--- src/rtl/dram_pkg.sv ---
// Shared DRAM command encodings, default timings and scheduler states.
// The timing checker and the command scheduler both import this package.
package dram_pkg;

   typedef enum logic [1:0] {
      ACT   = 2'b00,
      READ  = 2'b01,
      WRITE = 2'b10,
      PRE   = 2'b11
   } cmd_e;

   typedef enum logic [1:0] {
      IDLE     = 2'b00,
      ACT_WAIT = 2'b01,
      OPEN     = 2'b10,
      PRE_WAIT = 2'b11
   } sched_state_e;

   localparam int unsigned ROW_W_DEF        = 14;
   localparam int unsigned T_RCD_DEF        = 3;
   localparam int unsigned T_RAS_DEF        = 7;
   localparam int unsigned T_RP_DEF         = 3;
   localparam int unsigned IDLE_TIMEOUT_DEF = 8;

   // Counter preload for a constraint t, given how many cycles the issue path adds.
   function automatic int unsigned wait_load(input int unsigned t, input int unsigned lead);
      return (t > lead) ? (t - lead) : 0;
   endfunction

endpackage

--- src/rtl/dram_timing_ctr.sv ---
// Loadable down-counter that saturates at zero; done while the count is zero.
module dram_timing_ctr #(
   parameter int unsigned W = 4
) (
   input  logic         clk,
   input  logic         rst_n,
   input  logic         i_load,
   input  logic [W-1:0] i_val,
   output logic         o_done_c
);

   logic [W-1:0] r_cnt;

   always_ff @(posedge clk or negedge rst_n) begin
      if (!rst_n) begin
         r_cnt <= '0;
      end else if (i_load) begin
         r_cnt <= i_val;
      end else if (r_cnt != '0) begin
         r_cnt <= r_cnt - W'(1);
      end
   end

   assign o_done_c = (r_cnt == '0);

endmodule

--- src/rtl/dram_cmd_scheduler.sv ---
// Single-bank open-page DRAM command scheduler (ACT/READ/WRITE/PRE, tRCD/tRAS/tRP).
// Define DRAM_SCHED_IDLE_PRE_EN to auto-precharge a row idle for IDLE_TIMEOUT cycles.
module dram_cmd_scheduler
   import dram_pkg::*;
#(
   parameter int unsigned ROW_W = ROW_W_DEF,
   parameter int unsigned T_RCD = T_RCD_DEF,
   parameter int unsigned T_RAS = T_RAS_DEF,
   parameter int unsigned T_RP  = T_RP_DEF
`ifdef DRAM_SCHED_IDLE_PRE_EN
   ,
   parameter int unsigned IDLE_TIMEOUT = IDLE_TIMEOUT_DEF
`endif
) (
   input  logic             clk,
   input  logic             rst_n,
   input  logic             req_valid,
   output logic             req_ready,
   input  logic             req_write,
   input  logic [ROW_W-1:0] req_row,
   output logic             cmd_valid,
   output logic [1:0]       cmd,
   output logic [ROW_W-1:0] cmd_row,
   output logic             row_open,
   output logic [ROW_W-1:0] open_row
);

   localparam int unsigned T_MAX = (T_RAS > T_RCD) ? ((T_RAS > T_RP) ? T_RAS : T_RP)
                                                   : ((T_RCD > T_RP) ? T_RCD : T_RP);
   localparam int unsigned CTR_W = $clog2(T_MAX + 1);

   // tRAS is checked directly in OPEN (one cycle of issue latency); tRCD and tRP
   // also absorb the wait-state exit cycle, hence the larger lead.
   localparam logic [CTR_W-1:0] RCD_LD = CTR_W'(wait_load(T_RCD, 2));
   localparam logic [CTR_W-1:0] RAS_LD = CTR_W'(wait_load(T_RAS, 1));
   localparam logic [CTR_W-1:0] RP_LD  = CTR_W'(wait_load(T_RP, 2));

   sched_state_e     r_state;
   sched_state_e     w_state_nxt;
   logic             r_cmd_valid;
   cmd_e             r_cmd;
   logic [ROW_W-1:0] r_cmd_row;
   logic             r_row_open;
   logic [ROW_W-1:0] r_open_row;

   logic             w_fire;
   cmd_e             w_cmd_nxt;
   logic [ROW_W-1:0] w_row_nxt;
   logic             w_row_open_nxt;
   logic [ROW_W-1:0] w_open_row_nxt;
   logic             w_ld_rcd;
   logic             w_ld_ras;
   logic             w_ld_rp;
   logic             w_rcd_done;
   logic             w_ras_done;
   logic             w_rp_done;
   logic             w_hit;
   logic             w_idle_expired;

   dram_timing_ctr #(.W(CTR_W)) u_rcd (
      .clk(clk), .rst_n(rst_n), .i_load(w_ld_rcd), .i_val(RCD_LD), .o_done_c(w_rcd_done)
   );
   dram_timing_ctr #(.W(CTR_W)) u_ras (
      .clk(clk), .rst_n(rst_n), .i_load(w_ld_ras), .i_val(RAS_LD), .o_done_c(w_ras_done)
   );
   dram_timing_ctr #(.W(CTR_W)) u_rp (
      .clk(clk), .rst_n(rst_n), .i_load(w_ld_rp), .i_val(RP_LD), .o_done_c(w_rp_done)
   );

`ifdef DRAM_SCHED_IDLE_PRE_EN
   localparam int unsigned IDLE_W = $clog2(IDLE_TIMEOUT + 1);

   logic [IDLE_W-1:0] r_idle_cnt;

   // Counts consecutive request-free cycles while a row is open.
   always_ff @(posedge clk or negedge rst_n) begin
      if (!rst_n) begin
         r_idle_cnt <= '0;
      end else if ((r_state != OPEN) || req_valid) begin
         r_idle_cnt <= '0;
      end else if (!w_idle_expired) begin
         r_idle_cnt <= r_idle_cnt + IDLE_W'(1);
      end
   end

   assign w_idle_expired = (r_idle_cnt == IDLE_W'(IDLE_TIMEOUT));
`else
   assign w_idle_expired = 1'b0;
`endif

   assign w_hit = (req_row == r_open_row);

   always_ff @(posedge clk or negedge rst_n) begin
      if (!rst_n) begin
         r_state <= IDLE;
      end else begin
         r_state <= w_state_nxt;
      end
   end

   always_comb begin
      w_state_nxt    = r_state;
      w_fire         = 1'b0;
      w_cmd_nxt      = r_cmd;
      w_row_nxt      = r_cmd_row;
      w_row_open_nxt = r_row_open;
      w_open_row_nxt = r_open_row;
      w_ld_rcd       = 1'b0;
      w_ld_ras       = 1'b0;
      w_ld_rp        = 1'b0;
      req_ready      = 1'b0;
      case (r_state)
         IDLE: begin
            if (req_valid) begin
               w_fire         = 1'b1;
               w_cmd_nxt      = ACT;
               w_row_nxt      = req_row;
               w_row_open_nxt = 1'b1;
               w_open_row_nxt = req_row;
               w_ld_rcd       = 1'b1;
               w_ld_ras       = 1'b1;
               w_state_nxt    = ACT_WAIT;
            end
         end
         ACT_WAIT: begin
            if (w_rcd_done) begin
               w_state_nxt = OPEN;
            end
         end
         OPEN: begin
            if (req_valid && w_hit) begin
               w_fire    = 1'b1;
               w_cmd_nxt = req_write ? WRITE : READ;
               w_row_nxt = r_open_row;
               req_ready = 1'b1;
            end else if ((req_valid || w_idle_expired) && w_ras_done) begin
               w_fire         = 1'b1;
               w_cmd_nxt      = PRE;
               w_row_nxt      = r_open_row;
               w_row_open_nxt = 1'b0;
               w_ld_rp        = 1'b1;
               w_state_nxt    = PRE_WAIT;
            end
         end
         PRE_WAIT: begin
            if (w_rp_done) begin
               w_state_nxt = IDLE;
            end
         end
         default: w_state_nxt = IDLE;
      endcase
   end

   // Command and row-status registers; row status changes with the ACT/PRE it reflects.
   always_ff @(posedge clk or negedge rst_n) begin
      if (!rst_n) begin
         r_cmd_valid <= 1'b0;
         r_cmd       <= PRE;
         r_cmd_row   <= '0;
         r_row_open  <= 1'b0;
         r_open_row  <= '0;
      end else begin
         r_cmd_valid <= w_fire;
         r_cmd       <= w_cmd_nxt;
         r_cmd_row   <= w_row_nxt;
         r_row_open  <= w_row_open_nxt;
         r_open_row  <= w_open_row_nxt;
      end
   end

   assign cmd_valid = r_cmd_valid;
   assign cmd       = r_cmd;
   assign cmd_row   = r_cmd_row;
   assign row_open  = r_row_open;
   assign open_row  = r_open_row;

endmodule

--- config.mk ---
export PLATFORM = ihp-sg13g2
export DESIGN_NAME = dram_cmd_scheduler
export DESIGN_NICKNAME = d
export VERILOG_FILES = /design/src/rtl/dram_pkg.sv /design/src/rtl/dram_timing_ctr.sv /design/src/rtl/dram_cmd_scheduler.sv
export SDC_FILE = /design/constraint.sdc
export NUM_CORES = 1
export LEC_CHECK = 0
export ABC_AREA = 1
export BUFFER_PORTS_ARGS = -buffer_cell sg13g2_buf_2
export CAP_MARGIN = 10
export CORE_MARGIN = 20
export CORE_UTILIZATION = 45
export DETAILED_ROUTE_END_ITERATION = 6
export GPL_TIMING_DRIVEN = 0
export PLACE_DENSITY = 0.69
export REMOVE_ABC_BUFFERS = 1
export SLEW_MARGIN = 20
export SYNTH_ARGS = -nofsm -noshare
export SYNTH_HDL_FRONTEND = slang
export SYNTH_SLANG_ARGS = --single-unit
--- constraint.sdc ---
create_clock -name clk -period 3.12 [get_ports clk]
set_clock_uncertainty 0.15 [all_clocks]
set_input_delay 0.312 -clock clk [delete_from_list [all_inputs] [get_ports clk]]
set_output_delay 0.312 -clock clk [all_outputs]
set_load 0.05 [all_outputs]
## After elaboration in Yosys (flattened, before gate mapping)

Cells that the tools add are included.

- $add $sub $neg: 3
- Equality and inequality tests: 10
- Multiplexer cells: 33
- Reduce and logical (&&, ||, !) cells: 17

Operators with widths:

| operator | count |
|---|---|
| two-way mux 14 bit | 3 |
| one-hot mux 14 bit (2 select lines) | 1 |
| two-way mux 3 bit | 6 |
| two-way mux 2 bit | 8 |
| == test 14 bit | 1 |
| two-way mux 1 bit | 11 |
| logical NOT 3 bit | 3 |
| nonzero test 3 bit | 3 |
| subtractor 3 x 1 -> 3 bit, second input constant | 3 |
| one-hot mux 2 bit (4 select lines) | 1 |
| nonzero test 2 bit | 4 |
| inequality test 2 bit, second input constant | 3 |
| AND reduction 5 bit | 1 |
| == test 2 bit, second input constant | 2 |
| inequality test 2 x 1 -> 1 bit, second input constant | 2 |
| one-hot mux 1 bit (2 select lines) | 2 |
| one-hot mux 2 bit (2 select lines) | 1 |
| AND reduction 4 bit | 1 |
| inequality test 3 bit, second input constant | 1 |
| AND reduction 3 bit | 1 |
| == test 2 x 1 -> 1 bit, second input constant | 1 |
| logical AND 1 bit | 2 |
| logical NOT 2 bit | 1 |
| AND reduction 2 bit | 1 |

- Bits in registers: 43
- Bits of input ports: 18
- Output and inout bits: 33
- Word-level logic and storage cells: 72

## Depth between registers and ports, before layout

Gate-level depths: netlist of the first run.

- Depth in word-level cells: 6
- Mapped depth: 12
- Mapped depth without buffers: 12

## Cells and area by module

A second synthesis of the first run with hierarchy kept.

- Cells, all modules: 320
- Area total of the unflattened synthesis: 4,418.0 sq um

Modules (own cells, without submodules):

| module | times used | cells an instance | area an instance (sq um) | sequential area each (sq um) |
|---|---|---|---|---|
| dram_cmd_scheduler | 1 | 257 | 3,536.2 | 1,665.6 |
| dram_timing_ctr | 3 | 21 | 293.9 | 147.0 |

## Least setup slack after synthesis of the first run

No wires, ideal clock.

- Path kind: reg2out
- Start point: register r_open_row[0], in the netlist open_row[0]
- End point: output req_ready
- Arrival: 952 ps
- Data required time: 2,658 ps
- Slack: 1,706 ps
- Stages on the path, launching flop included: 8
- Buffers on the path: 0
- Cells stage by stage: dfrbpq_1 nand2b_1 nand2_1 nor2_1 nand2_1 nor2_2 nand3_1 inv_1

- Longest elaborated chain between the ends: 4

RTL lines:

| item | RTL line | RTL |
|---|---|---|
| from (decl) | dram_cmd_scheduler.sv:44 | `logic [ROW_W-1:0] r_open_row;` |
| from (signal assigned) | dram_cmd_scheduler.sv:167 | `r_open_row <= w_open_row_nxt;` |
| == test 14 bit | dram_cmd_scheduler.sv:91 | `assign w_hit = (req_row == r_open_row);` |
| logical AND 1 bit | dram_cmd_scheduler.sv:131 | `if (req_valid && w_hit) begin` |
| two-way mux 1 bit | dram_cmd_scheduler.sv:131 |  |
| two-way mux 1 bit | dram_cmd_scheduler.sv:112 | `case (r_state)` |
| to (decl) | dram_cmd_scheduler.sv:18 | `output logic req_ready,` |

No other way between the ends.

## Worst setup path after layout of the first run

- Start point: register r_state[1]
- End point: output req_ready

- Longest elaborated chain between the ends: 2

RTL lines:

| item | RTL line | RTL |
|---|---|---|
| from (decl) | dram_cmd_scheduler.sv:38 | `sched_state_e r_state;` |
| from (signal assigned) | dram_cmd_scheduler.sv:97 | `r_state <= w_state_nxt;` |
| == test 2 bit | dram_cmd_scheduler.sv:112 |  |
| two-way mux 1 bit | dram_cmd_scheduler.sv:112 |  |

No other way between the ends.

==> results of run 1 <==
[how the worst max path moves through the flow]
stage / to / cells past startpoint / from / slack, ns
CTS: req_ready / 7 / r_state[1] / 1.30
global placement: cmd[1] / 9 / r_state[1] / 0.79
finish: req_ready / 7 / r_state[1] / 1.33
detailed placement: cmd_row[12] / 12 / r_state[1] / 1.33
floorplan: cmd[0] / 9 / r_state[1] / 1.34
global route: cmd[0] / 13 / r_state[1] / 1.13
[power by group through the flow]
stage / sequential (W) / clock (W) / combinational (W)
after floorplan: 0.00147 / 0 / 0.000399
after global placement: 0.00120 / 0 / 0.000939
after detailed placement: 0.00120 / 0 / 0.000992
after CTS: 0.00120 / 0.000242 / 0.000993
after global routing: 0.00122 / 0.000264 / 0.00108
final: 0.00119 / 0.000236 / 0.000980
[cells in the mapped netlist]
cell type	count	area (µm²)
nor2_2	2	21.77
buf_1	6	43.55
dfrbpq_1	43	2107
nor3_1	4	36.29
nand2b_1	2	18.14
inv_2	2	14.52
nand2_2	2	21.77
a21oi_1	6	54.43
inv_1	37	201.4
a22oi_1	1	10.85
nor2_1	21	152.4
xor2_1	2	29.03
xnor2_1	4	58.06
buf_4	3	43.55
o21ai_1	42	381.0
nand2_1	90	653.2
nand3_1	5	45.36
[logic make-up after synthesis]
logic type	after synthesis	share of synthesized area, %
buffers and inverters	48	7.786
flip-flops	43	54.13
AND/OR/NAND/NOR	126	24.38
AO/OA/AOI/OAI	49	11.47
XOR/XNOR	6	2.238
[per-stage QoR]
stage	hold WS (ns)	std cells	instance area, µm²	util (%)
global route	0.1298	350	4583	56.90
floorplan	0.09926	263	3805	-
global placement	0.1143	313	4258	52.87
CTS	0.1269	350	4583	56.90
detailed placement	0.1195	336	4425	54.94
finish	0.1327	350	4583	56.90
[layout by cell type (no fill, tap or decap)]
cell type and instances:
buf_1 23, o21ai_1 42, xnor2_1 4, nor2_2 2, nand2_2 2, buf_4 9, a21oi_1 6, a22oi_1 1
buf_2 50, nand2_1 90, inv_1 42, nand2b_1 2, nor3_1 4, xor2_1 2, inv_2 2, nand3_1 5
dfrbpq_1 43, nor2_1 21
[registers in the layout, indices dropped and copies added, names as in the netlist]
signal       count
u_ras.r_cnt      3
row_open         1
cmd_row         14
u_rp.r_cnt       3
r_state          2
cmd_valid        1
open_row        14
cmd              2
u_rcd.r_cnt      3
[routing by layer]
layer   routed length [µm]  share of wire [%]
Metal2                3917                 53
Metal3                3362                 46
Metal4                  58               0.79
Metal5                   0                  0
[worst reg2reg max path, stage by stage (launching register included)]
cell	delay, ns
dfrbpq_1	0.23
inv_1	0.05
nor2_1	0.06
buf_1	0.17
buf_1	0.22
inv_1	0.08
nor2_1	0.09
nand2_1	0.08
nand2_2	0.03
buf_1	0.14
buf_1	0.20
inv_1	0.08
nand2_1	0.04
nand2_1	0.04
[final cells by class]
| cell class | count | area share [%] |
|---|---|---|
| Inverter | 39 | 4.711 |
| Timing Repair Buffer | 73 | 13.54 |
| Clock inverter | 5 | 0.5938 |
| Multi-Input combinational cell | 181 | 32.34 |
| Clock buffer | 9 | 2.850 |
| Sequential cell | 43 | 45.96 |
==> flow_metrics.py, run 1 <==
metrics = {
    "hold_path": {
        "hold_path_startpoint": "u_ras.r_cnt[0]",
        "timing.hold.worst_path_depth": 1,
        "hold_endpoint": "u_ras.r_cnt[0]",
        "hold_class": "flop to flop",
    },
    "floorplanning": {
        "ioPinCount": 51,
        "fp.dieArea_um2": 17690,
        "well_tap_count": 0,
        "std_cell_rows": 23,
        "die-height_um": 133,
        "coreArea_um2": 8054,
        "start_util_pct": 48.32,
        "dieWidth_um": 133,
    },
    "pwr": {
        "intPower_w": 0.001495,
        "switching_power_w": 0.0009151,
        "clock_power_share_pct": 9.8,
        "peakVddDrop_uv": 4291,
        "power.share.sequential_pct": 49.6,
        "design_power_total_w": 0.002411,
        "reported_leakage_power_nw": 237.3,
        "comb_power_share_pct": 40.7,
        "power-per-cell-area_nw_per_um2": 526.0,
        "switching_share_pct": 37.96,
    },
    "yosys": {
        "yosysWarningCount": 1,
        "synth_area_um2": 3892,
        "synth_cell_type_count": 17,
        "synth_sequential_area_ratio_pct": 54.13,
        "synthCells": 272,
        "synth-seq-cells": 43,
        "post_synth.cell_area_avg_um2": 14.31,
    },
    "cells_and_area": {
        "nNetsFinal": 365,
        "area.growth.synth_to_final_pct": 17.76,
        "multi_input_comb_area_um2": 1482,
        "fillers": 461,
        "post_route_cells_drive_above_1_share_pct": 18.57,
        "antenna_diode_instance_count": 0,
        "regArea_um2": 2107,
    },
    "worst_setup_path": {
        "crit_path_launch_type": "flop",
        "timing.critical_path.required_ns": 2.66,
        "cell_with_the_largest_stage_delay_on_the_worst_path": "dfrbpq_1",
        "crit_buf_inv": 5,
        "slowest_delay_ns": 0.23,
        "timing.critical_path.cells": "inv_1 > nor2_1 > buf_1 > buf_1 > nand3_1 > inv_1 > buf_2",
        "r2r-start": "r_state[1]",
        "critPathMaxFanout": 8,
        "setup.worst_path.end_class": "output port",
        "worstRegToRegCells": 13,
        "setup.reg_to_reg.worst_slack_ns": 1.34,
        "rr_endpoint": "cmd[0]",
        "critical_path_arrival_ns": 1.32,
        "path_class": "flop to output port",
        "path_delay_family": "buffers and inverters",
    },
    "drt": {
        "routed_wirelength_um": 7338,
        "drtAntennaViolNets": 0,
        "viasPerCell": 5.234,
        "detailroute.via_count": 1832,
        "detail_route.wl_per_cell_um": 20.97,
        "drt_first_pass_iters": 4,
        "drtIter0Drc": 88,
        "remaining_drc_errors": 0,
    },
    "clock_network": {
        "ctsHtreeMaxLevel": 3,
        "post_cts_hold_buffer_count": 0,
        "clock_tree_from_tritoncts": "done",
        "tritoncts_num_sinks": 43,
        "tritoncts.num_buffers": 9,
        "clk_pin_slew_ns": 0.05,
        "cts_setup_buffers": 0,
        "cts_max_path_buffers": 2,
        "clk_root_buffer_cell": "buf_4",
        "clk-insertion-delay-late_ns": 0.23,
        "cts-resized-gates": 0,
    },
    "timing": {
        "final_worst_slack_ns": 1.335,
        "final-setup-viol-count": 0,
        "worst-slew-pin-transition_ns": 0.2427,
        "fanout_violations": 0,
        "maxSlewViolCount": 0,
        "finalSetupTns_ns": 0,
        "grt_setup_unrepaired": "no",
        "max_slew_margin_pct": 90.32,
        "min_period_over_period_pct": 57.22,
        "hold_viol_final": 0,
        "fmax_ghz": 0.5602,
        "final_period_minus_worst_setup_slack_ns": 1.785,
    },
    "place": {
        "numPortBuffers": 50,
        "routabilityCongestion": 0.5051,
        "dp_slack_ns": 1.331,
        "detailed_place_hpwl_um": 5854,
    },
    "run": {
        "maxCapViolCount": 0,
    },
    "outcome": {
        "status": "finished, final reports clean",
    },
    "global_route": {
        "number_of_antenna_violations_at_the_first_check_in_global_routing": 0,
        "grt.busiest_layer": "Metal2",
        "wire_length_of_the_first_global_routing_pass_um": 11550,
        "gr-usage-metal2_pct": 14.20,
        "grt_pass1_vias": 1961,
        "grt.metal3_usage_pct": 10.05,
        "groute.usage.overall_pct": 5.938,
        "grt_max_degree": 9,
        "metal4_usage_pct": 0,
        "gr-total-overflow": 0,
    },
}
Power figures use the tool's default switching activity.
==> inputs of run 2 (changes only) <==
--- a/config.mk
+++ b/config.mk
@@ -5,14 +5,14 @@
 export SDC_FILE = /design/constraint.sdc
 export NUM_CORES = 1
 export LEC_CHECK = 0
-export ABC_AREA = 1
+export ABC_AREA = 0
 export BUFFER_PORTS_ARGS = -buffer_cell sg13g2_buf_2
 export CAP_MARGIN = 10
 export CORE_MARGIN = 20
 export CORE_UTILIZATION = 45
 export DETAILED_ROUTE_END_ITERATION = 6
 export GPL_TIMING_DRIVEN = 0
-export PLACE_DENSITY = 0.69
+export PLACE_DENSITY = 0.68
 export REMOVE_ABC_BUFFERS = 1
 export SLEW_MARGIN = 20
 export SYNTH_ARGS = -nofsm -noshare
==> constraint.sdc (replaced) <==
create_clock -name clk -period 1.8 [get_ports clk]
set_clock_uncertainty 0.15 [all_clocks]
set_input_delay 0.18 -clock clk [delete_from_list [all_inputs] [get_ports clk]]
set_output_delay 0.18 -clock clk [all_outputs]
set_load 0.05 [all_outputs]
==> run 2 against run 1 <==
Total power rose by 87%. Cell count fell by 10%. Critical path depth fell by 1. Die area rose by 5.3%. Critical endpoint unchanged. Global-route usage rose by 1.0 points.
==> flow_metrics.py, run 2 <==
metrics = {
    "drt": {
        "detailroute.via_count": 1968,
        "drtAntennaViolNets": 0,
        "remaining_drc_errors": 0,
        "detail_route.wl_per_cell_um": 28.95,
        "viasPerCell": 6.268,
        "drtIter0Drc": 83,
        "routed_wirelength_um": 9091,
        "drt_first_pass_iters": 4,
    },
    "cells_and_area": {
        "fillers": 488,
        "antenna_diode_instance_count": 0,
        "regArea_um2": 2107,
        "post_layout_nonfiller_instances": 314,
        "layout.cells.most_common": "buf_2",
        "finalInstanceArea_um2": 4906,
        "post_route_cells_drive_above_1_share_pct": 23.57,
        "most-common-layout-cells": "buf_2, dfrbpq_1, and2_1",
        "nNetsFinal": 329,
        "multi_input_comb_area_um2": 1916,
        "area.growth.synth_to_final_pct": 17.06,
    },
    "timing": {
        "hold_viol_final": 0,
        "final_period_minus_worst_setup_slack_ns": 1.708,
        "worst-slew-pin-transition_ns": 0.2520,
        "max_slew_margin_pct": 89.95,
        "min_period_over_period_pct": 94.91,
        "fmax_ghz": 0.5853,
        "fanout_violations": 0,
        "maxSlewViolCount": 0,
        "final-setup-viol-count": 0,
    },
    "yosys": {
        "yosysWarningCount": 1,
        "post_synth.cell_area_avg_um2": 17.91,
        "synth_area_leader_cell": "dfrbpq_1",
        "synth_area_um2": 4191,
        "synth_cell_type_count": 28,
        "synth_most_common_cell": "dfrbpq_1",
        "synthTopCellsByArea": "dfrbpq_1, and2_1, mux2_1",
        "post-synth-top-area-fraction_pct": 50.26,
        "synth_sequential_area_ratio_pct": 50.26,
        "synth-seq-cells": 43,
        "netlist_top_cells_count": "dfrbpq_1, and2_1, a21oi_1",
        "synthCells": 234,
        "commonest_register_cell_after_synthesis": "dfrbpq_1",
    },
    "floorplanning": {
        "ioPinCount": 51,
        "coreArea_um2": 8709,
        "well_tap_count": 0,
        "std_cell_rows": 24,
        "start_util_pct": 48.12,
        "fp.dieArea_um2": 18640,
        "dieWidth_um": 136.5,
        "die-height_um": 136.5,
    },
    "place": {
        "detailed_place_hpwl_um": 6898,
        "routabilityCongestion": 0.4769,
        "dp.cells": 298,
        "place_area_um2": 4717,
        "numPortBuffers": 50,
    },
    "global_route": {
        "groute.usage.overall_pct": 6.985,
        "wire_length_of_the_first_global_routing_pass_um": 14000,
        "grt_max_degree": 9,
        "gr-total-overflow": 0,
        "grt_pass1_vias": 2065,
        "number_of_antenna_violations_at_the_first_check_in_global_routing": 0,
    },
    "worst_setup_path": {
        "startpoint": "open_row[9]",
        "timing.critical_path.required_ns": 1.47,
        "worstRegToRegCells": 9,
        "rr_endpoint": "cmd_row[9]",
        "crit_path_launch_type": "flop",
        "critical_path_arrival_ns": 1.38,
        "path_class": "flop to output port",
        "setup.reg_to_reg.worst_slack_ns": 0.11,
        "capture_point_of_the_worst_path": "req_ready",
        "critPathMaxFanout": 5,
        "r2r-start": "r_state[0]",
        "setup.worst_path.end_class": "output port",
    },
    "pwr": {
        "design_power_total_w": 0.004498,
        "reported_leakage_power_nw": 263.4,
        "peakVddDrop_uv": 8675,
        "power-per-cell-area_nw_per_um2": 916.7,
    },
    "hold_path": {
        "hold_class": "primary input to flop",
        "hold_path_startpoint": "req_row[7]",
    },
    "clock_network": {
        "ctsHtreeMaxLevel": 3,
        "clk_pin_slew_ns": 0.05,
        "clock_tree_from_tritoncts": "done",
        "tritoncts_num_sinks": 43,
        "cts_max_path_buffers": 2,
        "clk-insertion-delay-late_ns": 0.23,
        "tritoncts.num_buffers": 9,
        "clk_root_buffer_cell": "buf_4",
    },
    "run": {
        "maxCapViolCount": 0,
    },
    "outcome": {
        "status": "finished, final reports clean",
    },
}
==> run 2: cell count changes after synthesis, sizes merged, moves of 15 or more <==
cell / before / now
a21o: 0 / 16
a21oi: 6 / 21
and2: 0 / 29
inv: 39 / 7
nand2: 92 / 7
o21ai: 42 / 19
==> run 2: per-layer routing <==
| metal | up-vias | wire, µm | global-route usage (%) |
|---|---|---|---|
| Metal1 | 1028 | - | - |
| Metal2 | 908 | 4652 | 16.54 |
| Metal3 | 32 | 4317 | 11.90 |
| Metal4 | 0 | 120 | 0 |
| Metal5 | - | 0 | 0 |
==> run 2: cells by family after synthesis <==
kind of cell	share of synthesized area [%]
AOI/OAI and AO/OA	18.61
and+or+nand+nor	16.15
DFF	50.26
buffers and inverters	4.026
xor gates and xnor gates	4.849
muxes	6.104
==> run 2: stage by stage <==
step                      setup TNS (ns)  utilization, %  setup slack [ns]  hold WS (ns)
final                                  0           56.33           0.09157       0.01599
after global routing            -0.02190           56.33          -0.02190      0.001382
after CTS                              0           56.06          0.008978      0.005449
after detailed placement         -0.2869           54.17          -0.04712        0.1326
after global placement            -17.20           51.83           -0.8027        0.1279
after floorplan                  -0.3858               -          -0.03116        0.1145
==> run 2: area by class of cell <==
class                           instances  area share [%]
Multi-Input combinational cell        170           39.05
Sequential cell                        43           42.94
Clock buffer                            9           2.663
Clock inverter                          5          0.5547
Timing Repair Buffer                   80           14.02
Inverter                                7          0.7766
==> run 2: report_power, final <==
part           switching (W)  internal [W]  total (W)
logic                0.00122      0.000747    0.00197
clock network       0.000223      0.000192   0.000415
registers           0.000248       0.00186    0.00211
==> run 2: worst max-delay path, cell delays in order, from the launching register on <==
cell and delay [ns]:
dfrbpq_1 0.22, xor2_1 0.12, nor4_2 0.21, nand4_1 0.16, buf_2 0.13, nor3_1 0.13, buf_2 0.18
==> run 2: worst min-delay path by stage <==
| stage | endpoint | slack [ns] | cells past startpoint |
|---|---|---|---|
| CTS | open_row[1] | 0.005 | 2 |
| detailed placement | u_rp.r_cnt[2] | 0.13 | 2 |
| floorplan | u_rp.r_cnt[2] | 0.11 | 2 |
| global route | open_row[7] | 0.001 | 2 |
| global placement | row_open | 0.13 | 2 |
| finish | open_row[7] | 0.02 | 2 |
==> run 2: timing repair <==
item / in CTS / in global routing
hold buffers: 0 / 0
setup buffers: 0 / 2
endpoints found under the setup margin: 10 / 11
pin swaps: 0 / 1
gates resized for setup: 4 / 4
==> inputs of run 3 (changes only) <==
--- a/config.mk
+++ b/config.mk
@@ -5,14 +5,14 @@
 export SDC_FILE = /design/constraint.sdc
 export NUM_CORES = 1
 export LEC_CHECK = 0
-export ABC_AREA = 0
+export ABC_AREA = 1
 export BUFFER_PORTS_ARGS = -buffer_cell sg13g2_buf_2
 export CAP_MARGIN = 10
 export CORE_MARGIN = 20
 export CORE_UTILIZATION = 45
 export DETAILED_ROUTE_END_ITERATION = 6
 export GPL_TIMING_DRIVEN = 0
-export PLACE_DENSITY = 0.68
+export PLACE_DENSITY = 0.69
 export REMOVE_ABC_BUFFERS = 1
 export SLEW_MARGIN = 20
 export SYNTH_ARGS = -nofsm -noshare
==> run 3 against run 2 <==
Worst setup slack better by 0.060 ns. Non-clock buffer count shrank 1. Count of clock-buffer cells in the layout unchanged. Utilization grew 1.9 points. Die area down 5.1%. Critical path type is now primary input to output port.
==> flow_metrics.py, run 3 (synthesis gave the netlist of run 1 again) <==
metrics = {
    "clock_network": {
        "cts_max_path_buffers": 2,
        "ctsHtreeMaxLevel": 3,
        "clk_root_buffer_cell": "buf_4",
        "clk_pin_slew_ns": 0.04,
        "tritoncts.num_buffers": 9,
        "tritoncts_num_sinks": 43,
        "clock_tree_from_tritoncts": "done",
        "cts_setup_buffers": 0,
        "clk-insertion-delay-late_ns": 0.23,
    },
    "drt": {
        "detail_route.wl_per_cell_um": 20.66,
        "detailroute.via_count": 1858,
        "drtIter0Drc": 74,
        "remaining_drc_errors": 0,
        "drtAntennaViolNets": 0,
        "drt_first_pass_iters": 4,
        "viasPerCell": 5.219,
        "routed_wirelength_um": 7354,
    },
    "global_route": {
        "grt_max_degree": 9,
        "number_of_antenna_violations_at_the_first_check_in_global_routing": 0,
        "gr-total-overflow": 0,
        "wire_length_of_the_first_global_routing_pass_um": 11610,
        "groute.usage.overall_pct": 5.944,
        "grt_pass1_vias": 1990,
    },
    "place": {
        "routabilityCongestion": 0.5051,
        "detailed_place_hpwl_um": 5854,
        "numPortBuffers": 50,
        "dp_slack_ns": 0.01066,
        "place_area_um2": 4425,
    },
    "floorplanning": {
        "start_util_pct": 48.32,
        "coreArea_um2": 8054,
        "well_tap_count": 0,
        "std_cell_rows": 23,
        "die-height_um": 133,
        "dieWidth_um": 133,
        "ioPinCount": 51,
        "fp.dieArea_um2": 17690,
    },
    "timing": {
        "maxSlewViolCount": 0,
        "finalSetupTns_ns": 0,
        "final-setup-viol-count": 0,
        "final_period_minus_worst_setup_slack_ns": 1.648,
        "worst-slew-pin-transition_ns": 0.2429,
        "min_period_over_period_pct": 91.58,
        "grt_setup_unrepaired": "no",
        "fmax_ghz": 0.6066,
        "final_worst_slack_ns": 0.1516,
        "hold_viol_final": 0,
        "max_slew_margin_pct": 90.31,
        "fanout_violations": 0,
    },
    "worst_setup_path": {
        "startpoint": "req_row[0]",
        "setup.worst_path.end_class": "output port",
        "r2r-start": "r_state[1]",
        "critPathMaxFanout": 3,
        "critical_path_arrival_ns": 1.32,
        "rr_endpoint": "cmd_row[11]",
        "timing.critical_path.required_ns": 1.47,
        "setup.reg_to_reg.worst_slack_ns": 0.21,
        "path_class": "primary input to output port",
        "crit_path_launch_type": "primary input",
        "worstRegToRegCells": 12,
    },
    "cells_and_area": {
        "nNetsFinal": 371,
        "antenna_diode_instance_count": 0,
        "utilization_after_layout_pct": 58.23,
        "layout.cells.most_common": "nand2_1",
        "most-common-layout-cells": "nand2_1, buf_2, dfrbpq_1",
        "area.growth.synth_to_final_pct": 20.51,
        "post_route_cells_drive_above_1_share_pct": 19.66,
        "finalInstanceArea_um2": 4690,
    },
    "hold_path": {
        "timing.hold.worst_path_depth": 3,
        "hold_class": "primary input to flop",
        "hold_path_startpoint": "req_row[5]",
        "hold_endpoint": "open_row[5]",
    },
    "pwr": {
        "power-per-cell-area_nw_per_um2": 895.5,
        "reported_leakage_power_nw": 232.9,
        "peakVddDrop_uv": 8678,
    },
    "run": {
        "maxCapViolCount": 0,
    },
    "outcome": {
        "status": "finished, final reports clean",
    },
}
## run 3: cell types whose count changed in the layout (fill, tap and decap cells not counted), sizes merged, moves of 15 or more
cell,delta
and2,-29
a21o,-16
inv,+32
a21oi,-15
nand2,+85
o21ai,+23
## run 3: worst max path at each step
stage / to / depth (start not counted)
CTS: cmd_row[12] / 12
floorplan: cmd[0] / 9
global placement: cmd[1] / 9
global route: cmd[0] / 16
finish: req_ready / 11
detailed placement: cmd_row[12] / 12
## run 3: power breakdown
part | total (W) | internal, W | switching, W
clock network | 0.000408 | 0.000192 | 0.000216
registers | 0.00207 | 0.00189 | 0.000180
logic | 0.00172 | 0.000532 | 0.00119
total | 0.00420 | 0.00261 | 0.00159
## run 3: area by class of cell
type	count	area [µm²]
fillers	454	3364
flip-flops and latches	43	2107
multi-input cells	181	1482
repair buffers	79	727.6
inverters	39	215.9
clock buffers	9	130.6
clock inverters	5	27.22
## run 3: metrics by stage
stage	hold slack (ns)	total power (W)	cells
floorplan	0.09926	0.003241	263
global placement	0.1143	0.003707	313
detailed placement	0.1195	0.003807	336
CTS	0.0007857	0.004224	356
global route	0.005585	0.004454	356
finish	0.01018	0.004200	356
## run 3: routing by layer
layer	vias to the layer above	global-route usage, %	part of all wire [%]	routed length (µm)
Metal1	1040	-	-	-
Metal2	801	14.20	53	3911
Metal3	17	10.07	46	3378
Metal4	0	0	0.87	64
Metal5	-	0	0	0
## run 3: timing repair
action | CTS | global route
hold buffers | 6 | 0
endpoints found under the hold margin | 6 | 0
endpoints found under the setup margin | 0 | 18
gates resized for setup | 0 | 5
## run 3: worst max-delay path, stage by stage
cell           delay [ns]
dlygate4sd3_1        0.36
buf_2                0.09
inv_2                0.04
nand2_1              0.05
nand2_1              0.07
nor2_1               0.07
nand2_1              0.07
nor2_2               0.07
nand3_1              0.13
inv_1                0.05
buf_2                0.14
